### src/rtl/decoder_pkg.sv
// ---------------------------------------------------------------------------
// decoder_pkg
// Shared widths, types and the one-hot helper for the 3-to-8 decoder.
//   DEC_IN_W     : width of the binary select index (3)
//   DEC_OUT_W    : width of the one-hot result (8)
//   dec_sel_t    : binary select type
//   dec_onehot_t : one-hot result type
//   onehot3(sel) : returns a vector with only bit 'sel' set
// ---------------------------------------------------------------------------
package decoder_pkg;

    localparam int DEC_IN_W  = 3;
    localparam int DEC_OUT_W = 8;

    typedef logic [DEC_IN_W-1:0]  dec_sel_t;
    typedef logic [DEC_OUT_W-1:0] dec_onehot_t;

    function automatic dec_onehot_t onehot3(input dec_sel_t sel);
        return dec_onehot_t'(1) << sel;
    endfunction

endpackage : decoder_pkg

### src/rtl/decoder_3_to_8.sv
// ---------------------------------------------------------------------------
// decoder_3_to_8
// Registered 3-to-8 one-hot decoder with an active-low enable. The output
// comes straight from flops so downstream selects see a glitch-free,
// clock-aligned one-hot value.
// Ports:
//   clk   : rising-edge clock
//   rst_n : asynchronous reset, active-low; clears out immediately
//   in    : 3-bit binary select index
//   en    : enable, active-low (0 = decode, 1 = force out to zero)
//   out   : registered one-hot result, one cycle after in/en are sampled
// ---------------------------------------------------------------------------
module decoder_3_to_8
    import decoder_pkg::*;
(
    input  logic                 clk,
    input  logic                 rst_n,
    input  logic [DEC_IN_W-1:0]  in,
    input  logic                 en,
    output logic [DEC_OUT_W-1:0] out
);

    dec_onehot_t out_d;
    dec_onehot_t out_q;

    always_comb begin
        out_d = '0;
        if (!en) begin
            out_d = onehot3(in);
        end
    end

    always_ff @(posedge clk or negedge rst_n) begin
        if (!rst_n) begin
            out_q <= '0;
        end else begin
            out_q <= out_d;
        end
    end

    assign out = out_q;

    // Simulation checks on the registered output.
    a_onehot0 : assert property (@(posedge clk) disable iff (!rst_n)
        $onehot0(out_q));

    a_disabled_zero : assert property (@(posedge clk) disable iff (!rst_n)
        en |=> (out_q == '0));

    a_reset_zero : assert property (@(posedge clk)
        !rst_n |-> (out_q == '0));

endmodule : decoder_3_to_8

### config.mk
export PLATFORM = ihp-sg13g2
export DESIGN_NAME = decoder_3_to_8
export DESIGN_NICKNAME = d
export VERILOG_FILES = /design/src/rtl/decoder_pkg.sv /design/src/rtl/decoder_3_to_8.sv
export SDC_FILE = /design/constraint.sdc
export NUM_CORES = 1
export LEC_CHECK = 0
export ABC_AREA = 1
export BUFFER_PORTS_ARGS = -buffer_cell sg13g2_buf_2
export CAP_MARGIN = 25
export CORE_AREA = 18 18 81 84
export CTS_CLUSTER_DIAMETER = 50
export DETAILED_ROUTE_END_ITERATION = 6
export DIE_AREA = 0 0 99 102
export PLACE_DENSITY_LB_ADDON = 0.25
export REMOVE_ABC_BUFFERS = 1
export SETUP_SLACK_MARGIN = 0.1
export SYNTH_ARGS = -nofsm -noshare
export SYNTH_HDL_FRONTEND = slang
export SYNTH_SLANG_ARGS = --single-unit
### constraint.sdc
create_clock -name clk -period 0.8 [get_ports clk]
set_input_delay 0.08 -clock clk [delete_from_list [all_inputs] [get_ports clk]]
set_output_delay 0.08 -clock clk [all_outputs]
set_load 0.005 [all_outputs]
* Yosys cells after proc, flatten, opt, wreduce, memory -nomap -nowiden
Index checks and enable logic that the tools add are counted.
** Operators by class
- Add/subtract/negate cells :: 0
- $mul :: 0
- Divide/modulo/power cells :: 0
- $lt $le $gt $ge :: 0
- Equal/unequal tests :: 0
- Shifts and indexed selects :: 1
- Mux-type cells :: 1
- Bitwise logic cells :: 0
- Reduce and logical (&&, ||, !) cells :: 0
** Operator list (number)
- $mux W8 :: 1
- $shl A1 B3 Y8 const A :: 1
** Word-level totals
- Flip-flop bits (word level) :: 8
- Bits in latches :: 0
- Bits in writable memories :: 0
- Bits in read-only memories :: 0
- Bits of input ports :: 6
- Output and inout bits :: 8
- Word-level logic and storage cells :: 3
- Memories kept :: 0

* Longest topological paths before layout
- Word-level depth :: 2
- Gate-level depth with buffers :: 3
- Depth with buffers taken out :: 3

* Least setup slack after synthesis
Ideal clock, no wire load.
- Path kind :: input-to-reg
- Start :: input en
- End :: register out_q[0], in the netlist out[0]
- Library setup time :: 0.121 ns
- Data arrival time :: 0.225 ns
- Data required time :: 0.679 ns
- Path slack :: 0.454 ns
- Cell stages on the path :: 3
- Buffers on the path :: 0
- Path through :: inv_4 > nand2_2 > nor2_2
** Between the ends
- Longest elaborated chain between the ends :: 1
** RTL lines
- from (decl) :: line decoder_3_to_8.sv:19 : input logic en,
- $mux W8 :: line decoder_3_to_8.sv:28 : if (!en) begin
- via out_d[0] :: line decoder_3_to_8.sv:23 : dec_onehot_t out_d;
- to (signal assigned) :: line decoder_3_to_8.sv:37 : out_q <= out_d;
- to (decl) :: line decoder_3_to_8.sv:24 : dec_onehot_t out_q;
The timed path passes the listed nets, and every way through them passes these cells.

* Worst setup path in the final report
- Start :: register out_q[2], in the netlist out[2]
- End :: output out[2]
** RTL lines
- to (decl) :: line decoder_3_to_8.sv:20 : output logic [DEC_OUT_W-1:0] out
No word-level cell between the ends.

==> flow_summary.ini <==
[sta]
drv_fanout = 0
fmax_ghz = 2.11
finalCriticalPeriod_ns = 0.475
slew_viol_final = 0
hold_viol = 0
tightest_slew_ns = 0.111
min_period_over_period_pct = 59.3
rsz0062_at_grt = no
setup_viol = 0
setup_tns_ns = 0
slew-limit-headroom_pct = 95.6

[pwr]
clkPwrFrac_pct = 20.0
p_sw_share_pct = 14.0
switchingPower_mw = 0.105
pwr-share-seq_pct = 73.7
leakage_nw = 205
internal_power_mw = 0.644
pwr-share-comb_pct = 6.3
p_total_mw = 0.750
power.density_nw_per_um2 = 1040
peakVddDrop_uv = 2250

[setup_path]
crit_chain = buf_2
cp.required_ns = 0.72
path_max_fanout = 1
slowest_stage = dfrbpq_1
crit_type = flop to output pin
path_buf_inv = 1
setup.worst_path.end_class = output pin
cpLargestDelayFamily = flip-flops
cp_data_arrival_time_ns = 0.39
cp-start-kind = flop
cpPeakStageDelay_ns = 0.18

[routing]
drt_iter0_markers = 4
viasPerCell = 4.98
ant_nets = 0
drc_errors = 0
vias = 209
wl_per_cell_um = 22.3
routed_wl_um = 935
dr.pass1.iters = 3

[layout]
diodes = 0
fin_nets = 50
multi_input_area_um2 = 138
post-route-cell-area_um2 = 719
layout_commonest_cell = buf_2
layout_common_cells = buf_2, dfrbpq_1, nand2_2
fillerInstances = 307
area_delta_synth_final_pct = 25.3
regArea_um2 = 392
largest_reg_flops = 8
drive_gt1_share_pct = 71.4

[worst_hold_path]
hold_class = primary input to flop

[placed_design]
gp_congestion = 0.470
dp_hpwl_um = 799
placed_cell_area_um2 = 691
io_buffers = 13

[floorplan]
coreArea_um2 = 4010
initial_core_util_pct = 14.3
die_area_um2 = 10100
n_tap_cell = 0
die_w_um = 99
die_h_um = 102
rows = 17
io-pin-count = 14

[clock_tree]
clk_pin_slew_ns = 0.04
hold_buffers = 0
cts_tree = done
clockBufferDepth = 2
cts.sink_count = 8
htree_levels = 1
cts_resized = 0
post-cts-setup-buffer-count = 0
cts_buffers = 3
cts-root-buf = buf_2

[grt]
grt_pass1_vias = 248
overflow = 0
grt_max_degree = 9
antenna_found_initial = 0
grt_util_all_layers_pct = 1.54
grt_pass1_wl_um = 1500

[synth]
synth.avg_cell_area_um2 = 22.1
ys_seq_elements = 8
syn_area_um2 = 573
ys_seq_area_share_pct = 68.4
syn_inst = 26
ys_types = 5
ys_warn_count = 1

[status]
outcome = complete, no violations

[job]
cap_violations = 0
-- cells by family after synthesis --
family	share of synthesized area, %
buffers and inverters	7.59
DFF	68.4
and+or+nand+nor	24.1
-- layer usage --
metal | track usage [%] | vias to the layer above | wire, µm
Metal1 | - | 114 | -
Metal2 | 4.14 | 95 | 479
Metal3 | 2.23 | 0 | 455
Metal4 | 0 | 0 | 0
Metal5 | 0 | - | 0
-- layout make-up --
type	count	share of cell area [%]
Sequential cell	8	54.5
Clock buffer	3	3.79
Inverter	4	6.06
Multi-Input combinational cell	14	19.2
Timing Repair Buffer	13	16.4
-- power by group through the flow --
stage,logic [mW],registers (mW),clock network [mW]
after floorplan,0.0186,0.560,0
after global placement,0.0485,0.560,0
after detailed placement,0.0485,0.560,0
after CTS,0.0486,0.552,0.152
after global routing,0.0534,0.551,0.177
final,0.0473,0.552,0.150
-- path summary, 6_finish.rpt --
kind	slack, ns	endpoint	from	cells after the start
min in group asynchronous	0.18	out[3]	rst_n	1
max in group asynchronous	0.60	out[5]	rst_n	1
min	0.12	out[3]	in[0]	3
max	0.33	out[2]	out[2]	1
-- cell usage after synthesis --
library cell,count,area share (%)
nor2_2,4,7.6
nor2_1,4,5.1
dfrbpq_1,8,68
inv_4,4,7.6
nand2_2,6,11
-- stage by stage --
step	std cells	hold slack [ns]	utilization, %	setup slack, ns
floorplan	26	0.169	-	0.454
global placement	39	0.281	17.2	0.348
detailed placement	39	0.279	17.2	0.349
CTS	42	0.122	17.9	0.314
global route	42	0.112	17.9	0.279
finish	42	0.122	17.9	0.325
Note: power is estimated with default switching activity, not from simulation.
